**config.mk**
```make
export PLATFORM = ihp-sg13g2
export DESIGN_NAME = pc_gen
export DESIGN_NICKNAME = d
export VERILOG_FILES = /design/src/rtl/pc_pkg.sv /design/src/rtl/pc_trace_buf.sv /design/src/rtl/pc_gen.sv
export SDC_FILE = /design/constraint.sdc
export NUM_CORES = 1
export LEC_CHECK = 0
export BUFFER_PORTS_ARGS = -buffer_cell sg13g2_buf_2
export CORE_AREA = 18 18 246 249
export CTS_CLUSTER_DIAMETER = 100
export DETAILED_ROUTE_END_ITERATION = 8
export DIE_AREA = 0 0 264 267
export SLEW_MARGIN = 0
export SYNTH_ARGS = -nofsm -noshare
export SYNTH_HDL_FRONTEND = slang
export SYNTH_HIERARCHICAL = 1
export SYNTH_SLANG_ARGS = --single-unit
```
**constraint.sdc**
```tcl
create_clock -name clk -period 3.7 [get_ports clk]
set_input_delay 0.185 -clock clk [delete_from_list [all_inputs] [get_ports clk]]
set_output_delay 0.185 -clock clk [all_outputs]
set_load 0.01 [all_outputs]
```
**src/rtl/pc_pkg.sv**
```systemverilog
// Shared types and default vectors for the MIPS fetch-stage PC generator.
package pc_pkg;

  typedef enum logic [1:0] {
    ST_BOOT = 2'd0,
    ST_RUN  = 2'd1,
    ST_HALT = 2'd2
  } pc_state_t;

  typedef enum logic [2:0] {
    SRC_SEQ  = 3'd0,
    SRC_BR   = 3'd1,
    SRC_J    = 3'd2,
    SRC_JR   = 3'd3,
    SRC_EXC  = 3'd4,
    SRC_ERET = 3'd5
  } pc_src_t;

  localparam logic [31:0] RESET_VEC_DEF = 32'h0000_0000;
  localparam logic [31:0] EXC_VEC_DEF   = 32'h0000_0080;

endpackage

```
**src/rtl/pc_trace_buf.sv**
```systemverilog
// Circular history of non-sequential PC targets; read index 0 is the newest entry.
module pc_trace_buf #(
  parameter int ADDR_W = 32,
  parameter int DEPTH  = 8
) (
  input  logic                     clk,
  input  logic                     rst_n,
  input  logic                     wr_en,
  input  logic [ADDR_W-1:0]        wr_data,
  input  logic [$clog2(DEPTH)-1:0] rd_idx,
  output logic [ADDR_W-1:0]        rd_data
);

  localparam int IDX_W = $clog2(DEPTH);

  logic [ADDR_W-1:0] mem [DEPTH];
  logic [IDX_W-1:0]  wr_ptr;
  logic [IDX_W-1:0]  rd_ptr;

  always_ff @(posedge clk or negedge rst_n) begin
    if (!rst_n) begin
      wr_ptr <= '0;
      for (int i = 0; i < DEPTH; i++) mem[i] <= '0;
    end else if (wr_en) begin
      mem[wr_ptr] <= wr_data;
      wr_ptr      <= wr_ptr + IDX_W'(1);
    end
  end

  // wr_ptr points at the slot after the newest write, so step back one first
  assign rd_ptr  = wr_ptr - IDX_W'(1) - rd_idx;
  assign rd_data = mem[rd_ptr];

endmodule

```
**src/rtl/pc_gen.sv**
```systemverilog
// Fetch-stage program counter: next-PC select, stall/halt FSM, EPC and fetch counter.
// Optional PC_TRACE_EN builds a history buffer of redirect targets.
module pc_gen
  import pc_pkg::*;
#(
  parameter int                ADDR_W      = 32,
  parameter int                JMP_W       = 26,
  parameter logic [ADDR_W-1:0] RESET_VEC   = RESET_VEC_DEF,
  parameter logic [ADDR_W-1:0] EXC_VEC     = EXC_VEC_DEF,
  parameter int                TRACE_DEPTH = 8
) (
  input  logic                           clk,
  input  logic                           rst_n,
  input  logic                           stall,
  input  logic                           branch,
  input  logic                           jmp,
  input  logic                           jr,
  input  logic [15:0]                    imm,
  input  logic [JMP_W-1:0]               jmp_dest,
  input  logic [ADDR_W-1:0]              rs,
  input  logic                           exc_req,
  input  logic                           eret,
  input  logic                           halt_req,
  input  logic                           resume,
  output logic [ADDR_W-1:0]              pc,
  output logic [ADDR_W-1:0]              seq_addr,
  output logic [ADDR_W-1:0]              epc,
  output logic                           fetch_valid,
  output logic                           halted,
  output logic                           misalign,
  output logic [31:0]                    instr_cnt,
  input  logic [$clog2(TRACE_DEPTH)-1:0] trace_idx,
  output logic [ADDR_W-1:0]              trace_data
);

  pc_state_t         state, state_next;
  pc_src_t           pc_src;
  logic              pc_load;
  logic              misalign_next;
  logic              cnt_en;
  logic [ADDR_W-1:0] pc_next;
  logic [ADDR_W-1:0] imm_ext;
  logic [ADDR_W-1:0] br_tgt;
  logic [ADDR_W-1:0] j_tgt;

  assign seq_addr = pc + ADDR_W'(4);
  assign imm_ext  = {{(ADDR_W-16){imm[15]}}, imm};
  assign br_tgt   = seq_addr + (imm_ext << 2);
  assign j_tgt    = {pc[ADDR_W-1:JMP_W+2], jmp_dest, 2'b00};

  assign fetch_valid = (state == ST_RUN) && !stall;
  assign halted      = (state == ST_HALT);

  always_ff @(posedge clk or negedge rst_n) begin
    if (!rst_n) state <= ST_BOOT;
    else        state <= state_next;
  end

  // Exception and eret outrank stall/halt; halt outranks every other redirect
  always_comb begin
    state_next    = state;
    pc_load       = 1'b0;
    pc_src        = SRC_SEQ;
    misalign_next = 1'b0;
    cnt_en        = 1'b0;
    case (state)
      ST_BOOT: state_next = ST_RUN;
      ST_RUN: begin
        if (exc_req) begin
          pc_load = 1'b1;
          pc_src  = SRC_EXC;
        end else if (eret) begin
          pc_load = 1'b1;
          pc_src  = SRC_ERET;
        end else if (halt_req || stall) begin
          pc_load = 1'b0;
        end else if (jmp && jr) begin
          pc_load = 1'b1;
          if (rs[1:0] != 2'b00) begin
            pc_src        = SRC_EXC;
            misalign_next = 1'b1;
          end else begin
            pc_src = SRC_JR;
          end
        end else if (jmp) begin
          pc_load = 1'b1;
          pc_src  = SRC_J;
        end else if (branch) begin
          pc_load = 1'b1;
          pc_src  = SRC_BR;
        end else begin
          pc_load = 1'b1;
          pc_src  = SRC_SEQ;
        end
        if (halt_req && !exc_req) state_next = ST_HALT;
        cnt_en = !stall && (state_next == ST_RUN);
      end
      ST_HALT: begin
        if (exc_req) begin
          state_next = ST_RUN;
          pc_load    = 1'b1;
          pc_src     = SRC_EXC;
        end else if (resume) begin
          state_next = ST_RUN;
        end
      end
      default: state_next = ST_BOOT;
    endcase
  end

  always_comb begin
    pc_next = seq_addr;
    case (pc_src)
      SRC_BR:   pc_next = br_tgt;
      SRC_J:    pc_next = j_tgt;
      SRC_JR:   pc_next = rs;
      SRC_EXC:  pc_next = EXC_VEC;
      SRC_ERET: pc_next = epc;
      default:  pc_next = seq_addr;
    endcase
  end

  always_ff @(posedge clk or negedge rst_n) begin
    if (!rst_n) begin
      pc        <= RESET_VEC;
      epc       <= '0;
      misalign  <= 1'b0;
      instr_cnt <= '0;
    end else begin
      misalign <= misalign_next;
      if (pc_load) pc <= pc_next;
      if (pc_load && pc_src == SRC_EXC) epc <= pc;
      if (cnt_en) instr_cnt <= instr_cnt + 32'd1;
    end
  end

`ifdef PC_TRACE_EN
  pc_trace_buf #(
    .ADDR_W (ADDR_W),
    .DEPTH  (TRACE_DEPTH)
  ) u_trace (
    .clk     (clk),
    .rst_n   (rst_n),
    .wr_en   (pc_load && pc_src != SRC_SEQ),
    .wr_data (pc_next),
    .rd_idx  (trace_idx),
    .rd_data (trace_data)
  );
`else
  logic unused_trace_idx;
  assign unused_trace_idx = ^trace_idx;
  assign trace_data       = '0;
`endif

endmodule

```
Yosys cells after proc, flatten, opt, wreduce, memory -nomap -nowiden --
Cells that the tools add are included.
Storage, ports and cells: word-level logic and storage cells 57, flip-flop bits (word level) 99, output and inout bits 163
Operators by class: equal/unequal tests 9, bitwise logic cells 1, reduce and logical (&&, ||, !) cells 11, multiplexer cells 27, $add $sub $neg 3
Operator list (number):
- $pmux 32 s5 | 1
- $add 32x1->32 const B | 1
- $add 32x3->32 const B | 1
- $add 32x32->32 | 1
- $mux 3 | 6
- $mux 1 | 12
- $mux 2 | 5
- $eq 3x2->1 const B | 2
- $eq 3x3->1 const B | 2
- $pmux 2 s3 | 1
- $pmux 3 s2 | 1
- $logic_and 1x1->1 | 5
- $eq 2x1->1 const B | 2
- $eq 3x1->1 const B | 1
- $ne 3x3->1 const B | 1
- $eq 2x2->1 const B | 1
- $logic_not 1->1 | 2
- $logic_not 2->1 | 1
- $pmux 1 s2 | 1
- $reduce_and 2->1 | 1
- $reduce_bool 2->1 | 1
- $logic_or 1x1->1 | 1
- $not 1->1 | 1

Depth between registers and ports, before layout --
Gate-level depths: netlist of run 1.
depth in word-level cells 10, gate-level depth with buffers 17

Least setup slack after synthesis of run 1 --
No wires, ideal clock.
kind flip-flop to flip-flop, from register instr_cnt[0], to register instr_cnt[31], cell stages (with the launch flop) 15, path buffers 2, data required time 3.577 ns, setup time 0.123 ns, slack 1.203 ns, data arrival time 2.374 ns, cell sequence dfrbpq_1 nand3b_1 nor4_2 nand4_1 nor4_2 nand4_1 nor4_2 and4_1 and2_2 and2_2 buf_8 and3_1 buf_8 nand4_1 xnor2_1
Between the ends: word-level cells in the longest chain between the ends 1
RTL lines:
- start: declaration | RTL line pc_gen.sv:31 | output logic [31:0] instr_cnt,
- start signal: assignment | RTL line pc_gen.sv:133 | if (cnt_en) instr_cnt <= instr_cnt + 32'd1;
- $add 32x1->32 | RTL line pc_gen.sv:133
No other way between the ends. A chain may end at the register's enable or synchronous reset.

Final worst setup path of run 1 --
from register pc[2], to register pc[29]
Between the ends: word-level cells in the longest chain between the ends 3
RTL lines:
- start: declaration | RTL line pc_gen.sv:25 | output logic [ADDR_W-1:0] pc,
- start signal: assignment | RTL line pc_gen.sv:131 | if (pc_load) pc <= pc_next;
- $add 32x3->32 * | RTL line pc_gen.sv:46 | assign seq_addr = pc + ADDR_W'(4);
- $add 32x32->32 | RTL line pc_gen.sv:48 | assign br_tgt = seq_addr + (imm_ext << 2);
- $pmux 32 s5 * | RTL line pc_gen.sv:113 | case (pc_src)
Mark *: on every way between the ends. The rest lies on a longest branch, timed or not.

==> results of run 1 <==
==> synth_stat cells (all sizes together) <==
cell type | instances | area share [%]
buf | 134 | 7.2
nand2 | 103 | 5.2
dfrbpq | 99 | 34
o21ai | 82 | 5.2
nor2 | 73 | 3.7
a21oi | 66 | 4.2
xnor2 | 65 | 6.6
mux2 | 55 | 6.9
inv | 41 | 1.6
nand3 | 41 | 2.6
a22oi | 33 | 2.5
nand4 | 32 | 2.4
nor3 | 28 | 1.8
and2 | 27 | 1.7
a221oi | 25 | 2.5
xor2 | 21 | 2.1
nand2b | 20 | 1.3
nor4 | 19 | 1.7
a21o | 15 | 1.3
and4 | 15 | 1.5
or2 | 15 | 0.95
and3 | 10 | 0.88
nor2b | 10 | 0.63
nand3b | 9 | 0.79
or4 | 7 | 0.71
or3 | 4 | 0.35
tielo | 1 | 0.050
==> final timing paths <==
kind / cells after the start / end / slack, ps / from
hold reg to reg: 1 / instr_cnt[31] / 280 / instr_cnt[31]
setup reg to reg: 13 / pc[29] / 670 / pc[2]
min in group asynchronous: 1 / epc[24] / 170 / rst_n
max in group asynchronous: 5 / instr_cnt[21] / 2560 / rst_n
setup / recovery: 13 / pc[29] / 670 / pc[2]
hold / removal: 3 / instr_cnt[0] / 90 / stall
==> metrics by stage <==
step | hold WS [ps] | setup WS, ps | power [mW] | util (%)
3_5_place_dp | 278 | 771 | 3.80 | 31.4
4_1_cts | 44.1 | 733 | 4.84 | 32.9
5_1_grt | 15.5 | 405 | 5.08 | 33.0
3_3_place_gp | 274 | 832 | 3.78 | 31.4
6_report | 91.6 | 674 | 4.81 | 33.0
2_1_floorplan | 282 | 1200 | 3.06 | -
==> worst max-delay path, delay by kind of cell (launching register included) <==
family          cells  cell delay [ps]
compound gates      3              470
flops               1              270
mux                 1              150
simple gates        8             1740
buf+inv             1              260
==> layer usage <==
layer | GRT usage (%) | wire length [um] | part of all wire (%)
Metal5 | 0.0638 | 96 | 0.23
Metal4 | 0.0902 | 1060 | 2.5
Metal3 | 13.5 | 20500 | 49
Metal2 | 17.2 | 20500 | 49
==> layout make-up <==
class / count / area share [%]
sequential: 99 / 28.5
clock buffer: 17 / 4.40
timing repair buffer: 306 / 15.4
multi-input combinational: 775 / 48.6
inverter: 41 / 1.31
clock inverter: 13 / 0.416
tie: 32 / 1.36
==> state kept, by name, summed over array words and instances (netlist names) <==
signal,cells
misalign,1
instr_cnt,32
pc,32
state,2
epc,32
==> power groups by stage <==
stage	registers [mW]	clock network [mW]	logic (mW)
2_1_floorplan	2.03	0	1.03
5_1_grt	2.10	1.09	1.90
3_5_place_dp	2.08	0	1.73
3_3_place_gp	2.06	0	1.71
4_1_cts	2.06	1.05	1.73
6_report	2.06	1.02	1.72
==> repair_timing <==
action / in CTS / in global routing
setup buffers: 0 / 0
hold buffers: 0 / 1
hold endpoints to repair: 0 / 1
setup endpoints to repair: 0 / 0
==> logic make-up after synthesis <==
logic type / count (synthesis) / synth area share [%]
muxes: 55 / 6.94
xor gates and xnor gates: 86 / 8.68
and+or+nand+nor: 413 / 26.2
DFF: 99 / 33.7
AOI/OAI and AO/OA: 221 / 15.7
buffers and inverters: 175 / 8.74
other: 1 / 0.0505
==> metrics.yaml, run 1 <==
final.setup_skew_ps: 22.2
p_seq_share_pct: 42.9
clock-sinks: 99
drt-pass1-iter-count: 5
cts_buffer_depth: 2
drv_fanout: 1
antenna_left: 0
p_leak_nw: 2230
portBuffers: 214
multiInputGateArea_mm2: 0.00827
synth_cells: 1050
final_common_cell: "buf_2"
cts-root-buf: "buf_8"
syn-cell-area_mm2: 0.0144
cts_tree: "done"
cts_buffers: 17
finalHoldViolations: 0
worstSetupEndpointType: "register"
outcome: "finished with violations"
die_w_um: 264
vias: 8182
final_cells: 1283
tightest_slew_ps: 591
synth_warnings: 3
cts.reportedPaths.clkPinSlew_ps: 30
critPathSlowestCell: "nand4_1"
synth_seq_cells: 99
h-tree-depth: 4
dieArea_mm2: 0.0705
drtIter0Drc: 388
wirelength_um: 42200
netSwitchingFraction_pct: 33.1
max_slew_margin_pct: 76.4
crit_required_ps: 3860
grt_pass1_vias: 8272
period_minus_slack_ps: 3030
final_cell_area_mm2: 0.0170
clock_power_share_pct: 21.3
dpl_cell_area_mm2: 0.0162
peakVddDrop_mv: 4.43
critPathArrivalTime_ps: 3190
grtUsageTotal_pct: 7.62
setup_violations: 0
intPower_mw: 3.21
wl_per_cell_um: 32.9
grt_pass1_wl_um: 61300
dpl.cell_count: 1252
p_switching_mw: 1.59
gr-total-overflow: 0
taps: 0
diodes: 0
clock_latency_ps: 310
worstSetupPathType: "reg -> reg"
cts_resized: 0
drc_errors: 0
layout.nets: 1359
violations: "max-fanout violations"
p_per_area_mw_per_mm2: 282
rsz0062_at_grt: "no"
syn_to_final_growth_pct: 18.3
layout_worst_path_cycle_share_pct: 81.8
setup_tns_ps: 0
viasPerCell: 6.38
hp-class: "in -> reg"
avgSynthCellArea_um2: 13.7
start_kind: "register"
grt_max_degree: 17
core_area_mm2: 0.0516
path_max_fanout: 8
seqCellArea_mm2: 0.00485
ioPinCount: 250
drv_slew: 0
rows: 60
start_util_pct: 27.9
final_cell_mix: "buf_2 (214), nand2_1 (103), dfrbpq_1 (99)"
crit_path_max_incr_delay_ps: 450
dpl.hpwl_um: 34800
drv_cap: 0
yosysSeqAreaShare_pct: 33.7
fmax_mhz: 330
place_congestion: 0.563
p_comb_share_pct: 35.8
antenna_found_initial: 0
drive_gt1_share_pct: 18.5
die_h_um: 267
yosysUniqueCellTypes: 31
crit_chain: "nand4_1 > nor3_1 > buf_1 > mux2_1 > a21oi_1 > a21oi_1 > or2_1 > nand3_1 > a22oi_1 > or4_1 > nand3_1 > and4_1 > nor3_1"
nFillCells: 3491
Power figures use the tool's default switching activity.
==> run 2: changes to the inputs <==
==> constraint.sdc (replaced) <==
create_clock -name clk -period 2.5 [get_ports clk]
set_input_delay 0.125 -clock clk [delete_from_list [all_inputs] [get_ports clk]]
set_output_delay 0.125 -clock clk [all_outputs]
set_load 0.01 [all_outputs]
==> run 2 against run 1 <==
The run still ends with max-fanout violations unresolved. Clock skew decreased by 16 ps. Fmax rose by 26%. Combinational power is 57% higher. Routed wire length is 1.6% higher. Cell area up 3.9%. Die area is the same. Sequential share of layout area down 1.0 points. Sequential cell count stayed put. Clock-buffer cell count did not move. Largest power group unchanged.
==> metrics.yaml, run 2 (synthesized netlist as in run 1, its figures left out) <==
hp-class: "in -> async"
place_congestion: 0.564  # +0.21%
drv_cap: 0  # unchanged
wirelength_um: 42900  # +1.6%
r2r_slack_ps: 100  # -570 ps
antenna_found_initial: 0  # unchanged
violations: "max-fanout violations"
finalHoldViolations: 0  # unchanged
vias: 8472  # +3.5%
gr-total-overflow: 0  # unchanged
cts-root-buf: "buf_8"
critPathArrivalTime_ps: 2560  # -630 ps
setup_violations: 0  # unchanged
dpl.hpwl_um: 35400  # +1.6%
taps: 0  # unchanged
diodes: 0  # unchanged
ctsHoldBuffers: 0  # unchanged
p_comb_share_pct: 37.3  # +1.5 points
grtUsageTotal_pct: 7.68  # +0.058 points
portBuffers: 214  # unchanged
reg2reg_from: "pc[9]"
layout.nets: 1432  # +5.4%
peakVddDrop_mv: 5.67  # +28%
ioPinCount: 250  # unchanged
cts_tree: "done"
r2r_end: "pc[15]"
cts_buffers: 17  # unchanged
grt_pass1_wl_um: 62100  # +1.3%
dieArea_mm2: 0.0705  # unchanged
crit_required_ps: 2670  # -1190 ps
intPower_mw: 4.85  # +51%
grt_max_degree: 17  # unchanged
drive_gt1_share_pct: 20.2  # +1.7 points
reg2reg_depth: 15  # +2
wl_per_cell_um: 31.6  # -3.9%
drv_slew: 0  # unchanged
die_h_um: 267  # unchanged
netSwitchingFraction_pct: 33.0  # -0.083 points
nFillCells: 3483  # -0.23%
p_per_area_mw_per_mm2: 410  # +45%
cts_buffer_depth: 2  # unchanged
drt-pass1-iter-count: 5  # unchanged
tightest_slew_ps: 503  # -88.1 ps
reg.largest.list: "epc x32, instr_cnt x32, pc x32"
h-tree-depth: 4  # unchanged
setup_tns_ps: 0  # unchanged
final_cell_mix: "buf_2 (230), buf_1 (143), nand2_1 (101)"
drv_fanout: 1  # unchanged
start_kind: "register"
final_common_cell: "buf_2"
fin_total_pwr_mw: 7.24  # +51%
clock_latency_ps: 300  # about the same
crit_path_start: "pc[9]"
drtIter0Drc: 502  # +29%
fmax_mhz: 417  # +26%
period_minus_slack_ps: 2400  # -631 ps
p_switching_mw: 2.39  # +50%
start_util_pct: 27.9  # unchanged
clock-sinks: 99  # unchanged
cts.reportedPaths.clkPinSlew_ps: 30  # about the same
outcome: "finished with violations"
drc_errors: 0  # unchanged
final.setup_skew_ps: 6.56  # -15.6 ps
clock_power_share_pct: 20.8  # -0.5 points
antenna_left: 0  # unchanged
path_max_fanout: 5  # -3
grt_pass1_vias: 8428  # +1.9%
worstSetupEndpointType: "register"
max_slew_margin_pct: 79.9  # +3.5 points
die_w_um: 264  # unchanged
viasPerCell: 6.25  # -2.0%
worstSetupPathType: "reg -> reg"
core_area_mm2: 0.0516  # unchanged
rows: 60  # unchanged
syn_to_final_growth_pct: 22.9
layout_worst_path_cycle_share_pct: 95.8  # +14 points
p_leak_nw: 2190  # -1.9%
p_seq_share_pct: 41.9  # -1.0 points
-- run 2: stage by stage --
step	utilization (%)	area, um^2	setup slack [ps]	hold WS, ps	std cells
floorplan	-	14600	2.93	222	1081
global placement	32.1	16500	39.0	279	1296
finish	34.3	17700	104	41.7	1356
CTS	33.7	17400	1.10	24.6	1326
detailed placement	32.1	16500	14.7	281	1296
global route	34.3	17700	-19.5	2.52	1356
-- run 2: worst max-delay path by stage --
| stage | cells past startpoint | slack, ps | to |
|---|---|---|---|
| 2_1_floorplan | 14 | 3 | instr_cnt[31] |
| 3_3_place_gp | 14 | 40 | pc[29] |
| 3_5_place_dp | 13 | 10 | pc[29] |
| 4_1_cts | 13 | 1 | pc[29] |
| 5_1_grt | 15 | -20 | pc[14] |
| 6_report | 15 | 100 | pc[15] |
-- run 2: layout make-up --
type | count | area, um^2 | area share, %
Clock buffer | 17 | 749 | 4.24
Clock inverter | 13 | 70.8 | 0.400
Inverter | 41 | 223 | 1.26
Multi-Input combinational cell | 775 | 8310 | 47.0
Sequential cell | 99 | 4860 | 27.5
Tie cell | 32 | 232 | 1.31
Timing Repair Buffer | 379 | 3240 | 18.3
-- run 2: layer usage --
metal | wire (um) | GRT usage (%) | vias up | share of wire, %
Metal2 | 21200 | 17.7 | 3958 | 49
Metal3 | 20300 | 13.4 | 248 | 47
Metal1 | - | - | 4266 | -
Metal4 | 1400 | 0.0180 | 0 | 3.3
Metal5 | 0 | 0 | - | 0
-- run 2: critical path: stages (launching register included) --
cell and delay, ps:
dfrbpq_1 190, buf_1 110, and4_1 230, buf_2 130
nand3_1 160, a21o_1 190, a21o_1 120, a221oi_1 170
buf_2 120, nand2_1 70, o21ai_1 160, nor2_1 70
a221oi_1 190, xnor2_1 140, a21o_1 130, nand4_1 80
-- run 2: power by group through the flow --
stage | sequential, mW | combinational, mW | clock, mW
final | 3.04 | 2.70 | 1.50
after global routing | 3.09 | 2.97 | 1.60
after CTS | 3.03 | 2.65 | 1.54
after detailed placement | 3.05 | 2.64 | 0
after floorplan | 3.01 | 1.53 | 0
after global placement | 3.04 | 2.61 | 0
-- run 2: timing repair --
item                       in CTS  in global routing
setup endpoints to repair       0                 27
setup buffers                   0                 30
resized for setup               0                 21
==> run 3: changes to the inputs <==
--- a/config.mk
+++ b/config.mk
@@ -7,6 +7,7 @@
 export LEC_CHECK = 0
 export BUFFER_PORTS_ARGS = -buffer_cell sg13g2_buf_2
 export CORE_AREA = 18 18 246 249
+export CTS_BUF_LIST = sg13g2_buf_4 sg13g2_buf_8
 export CTS_CLUSTER_DIAMETER = 100
 export DETAILED_ROUTE_END_ITERATION = 8
 export DIE_AREA = 0 0 264 267
==> constraint.sdc (replaced) <==
create_clock -name clk -period 2 [get_ports clk]
set_input_delay 0.1 -clock clk [delete_from_list [all_inputs] [get_ports clk]]
set_output_delay 0.1 -clock clk [all_outputs]
set_load 0.01 [all_outputs]
==> run 3 against run 2 <==
The flow finishes with violations (max-fanout violations, negative setup slack). Largest cell class unchanged. First-iteration DRC count rose by 30%. Fmax up 3.9%. Critical path depth stayed put. Combinational power increased by 53%. Non-clock buffer count increased by 245. Via count up 13%. Die area stayed put.
==> metrics.yaml, run 3 (synthesized netlist as in run 1, its figures left out) <==
diodes: 0  # unchanged
max_slew_margin_pct: 81.2  # +1.3 points
p_leak_nw: 2100  # -4.2%
die_w_um: 264  # unchanged
antenna_left: 0  # unchanged
grtUsageTotal_pct: 8.41  # +0.73 points
multiInputGateArea_mm2: 0.00851  # +2.5%
gr-total-overflow: 0  # unchanged
timing.hold.ws_ps: 89.0  # +47.4 ps
crit_chain: "nand4_1 > buf_1 > nor2_1 > xnor2_1 > or4_1 > a22oi_1 > buf_1 > a221oi_1 > o21ai_1 > or2_1 > buf_1 > a21oi_1 > nand3b_1 > mux2_1 > nand3_1"
drc_errors: 0  # unchanged
drt-pass1-iter-count: 5  # unchanged
cts-root-buf: "buf_8"
drtIter0Drc: 652  # +30%
drive_gt1_share_pct: 23.3  # +3.1 points
rows: 60  # unchanged
final.setup_skew_ps: 5.48  # -1.09 ps
ioPinCount: 250  # unchanged
vias: 9559  # +13%
fmax_mhz: 434  # +3.9%
portBuffers: 214  # unchanged
wirelength_um: 46600  # +8.6%
path_common_cell: "buf_1"
critPathSlowestCell: "dfrbpq_2"
nFillCells: 3377  # -3.0%
h-tree-depth: 4  # unchanged
layout_worst_path_cycle_share_pct: 115  # +20 points
fin_ws_ps: -307  # -411 ps
tightest_slew_ps: 470  # -33.0 ps
period_minus_slack_ps: 2310  # -89.1 ps
rsz0062_at_grt: "yes"
reg.largest.list: "epc x32, instr_cnt x32, pc x32"
drv_fanout: 1  # unchanged
crit_path_max_incr_delay_ps: 200  # -30 ps
ctsHoldBuffers: 0  # unchanged
grt_pass1_vias: 9282  # +10%
finalHoldViolations: 0  # unchanged
viasPerCell: 5.96  # -4.6%
grt_max_degree: 17  # unchanged
drv_slew: 0  # unchanged
reg2reg_depth: 15  # unchanged
cts.reportedPaths.clkPinSlew_ps: 40  # about the same
clock-sinks: 99  # unchanged
dpl.hpwl_um: 37200  # +5.2%
final_common_cell: "buf_1"
start_kind: "register"
outcome: "finished with violations"
final_cell_mix: "buf_1 (336), buf_2 (268), dfrbpq_1 (89)"
crit_family: "simple AND/OR/NAND/NOR gates"
r2r_slack_ps: -310  # -410 ps
grt_pass1_wl_um: 68100  # +9.7%
crit_required_ps: 2120  # -550 ps
cts_buffer_depth: 2  # unchanged
seqCellArea_mm2: 0.00487  # +0.22%
cts_tree: "done"
hp-class: "in -> async"
fin_total_pwr_mw: 9.12  # +26%
worstSetupEndpointType: "register"
core_area_mm2: 0.0516  # unchanged
worstSetupPathType: "reg -> reg"
peakVddDrop_mv: 16.0  # +180%
start_util_pct: 27.9  # unchanged
place_congestion: 0.560  # -0.69%
path_max_fanout: 5  # unchanged
violations: "max-fanout violations, negative setup slack"
wl_per_cell_um: 29.1  # -8.1%
drv_cap: 0  # unchanged
clock_latency_ps: 240  # -60 ps
antenna_found_initial: 0  # unchanged
r2r_end: "pc[19]"
taps: 0  # unchanged
p_per_area_mw_per_mm2: 465  # +13%
dieArea_mm2: 0.0705  # unchanged
reg2reg_from: "pc[5]"
cts_buffers: 17  # unchanged
syn_to_final_growth_pct: 36.4
layout.nets: 1677  # +17%
die_h_um: 267  # unchanged
setup_violations: 37  # +37
critPathArrivalTime_ps: 2420  # -140 ps
critPathBufInv: 3  # unchanged
run 3: worst max-delay path by stage:
| stage | from | end | slack [ps] | cells after the start |
|---|---|---|---|---|
| floorplan | instr_cnt[0] | instr_cnt[31] | -450 | 14 |
| global placement | pc[5] | pc[15] | -270 | 14 |
| detailed placement | pc[3] | pc[24] | -300 | 15 |
| CTS | pc[2] | pc[15] | -240 | 14 |
| global route | pc[3] | pc[31] | -450 | 17 |
| finish | pc[5] | pc[19] | -310 | 15 |
run 3: final cells by class:
class / count / share of cell area, %
Timing Repair Buffer: 624 / 27.0
Inverter: 41 / 1.18
Tie cell: 32 / 1.18
Clock inverter: 15 / 0.416
Multi-Input combinational cell: 775 / 43.4
Clock buffer: 17 / 2.04
Sequential cell: 99 / 24.8
run 3: layer usage:
metal / wire (um) / vias up / global-route usage (%)
Metal5: 35 / - / 0
Metal4: 2870 / 4 / 0.535
Metal3: 19800 / 352 / 12.9
Metal2: 23900 / 4432 / 21.0
Metal1: - / 4771 / -
run 3: per-stage QoR:
step                      std cells  cell area (um^2)  utilization, %  setup TNS [ps]  setup slack [ps]
final                          1603             19600            38.0           -6850              -307
after detailed placement       1458             17800            34.6           -5730              -296
after floorplan                1081             14800               -           -3800              -446
after CTS                      1599             19300            37.5           -5380              -235
after global placement         1458             17800            34.6           -4920              -271
after global routing           1603             19600            38.0          -12870              -452
run 3: what timing repair did:
| action | in CTS | in global routing |
|---|---|---|
| resized for setup | 44 | 56 |
| cloned | 0 | 0 |
| pin swaps | 65 | 89 |
| setup endpoints to repair | 35 | 53 |
| setup buffers | 111 | 37 |
run 3: worst reg2reg max path, stage delays in order, from the launching register on:
cell and delay, ps:
dfrbpq_2 200, nand4_1 160, buf_1 110, nor2_1 140, xnor2_1 120, or4_1 200
a22oi_1 200, buf_1 130, a221oi_1 70, o21ai_1 180, or2_1 170, buf_1 100
a21oi_1 70, nand3b_1 140, mux2_1 160, nand3_1 60
run 3: power breakdown:
group / switching [mW] / internal, mW
Combinational: 2.25 / 1.89
Clock: 0.582 / 0.644
Sequential: 0.324 / 3.43
Total: 3.15 / 5.97
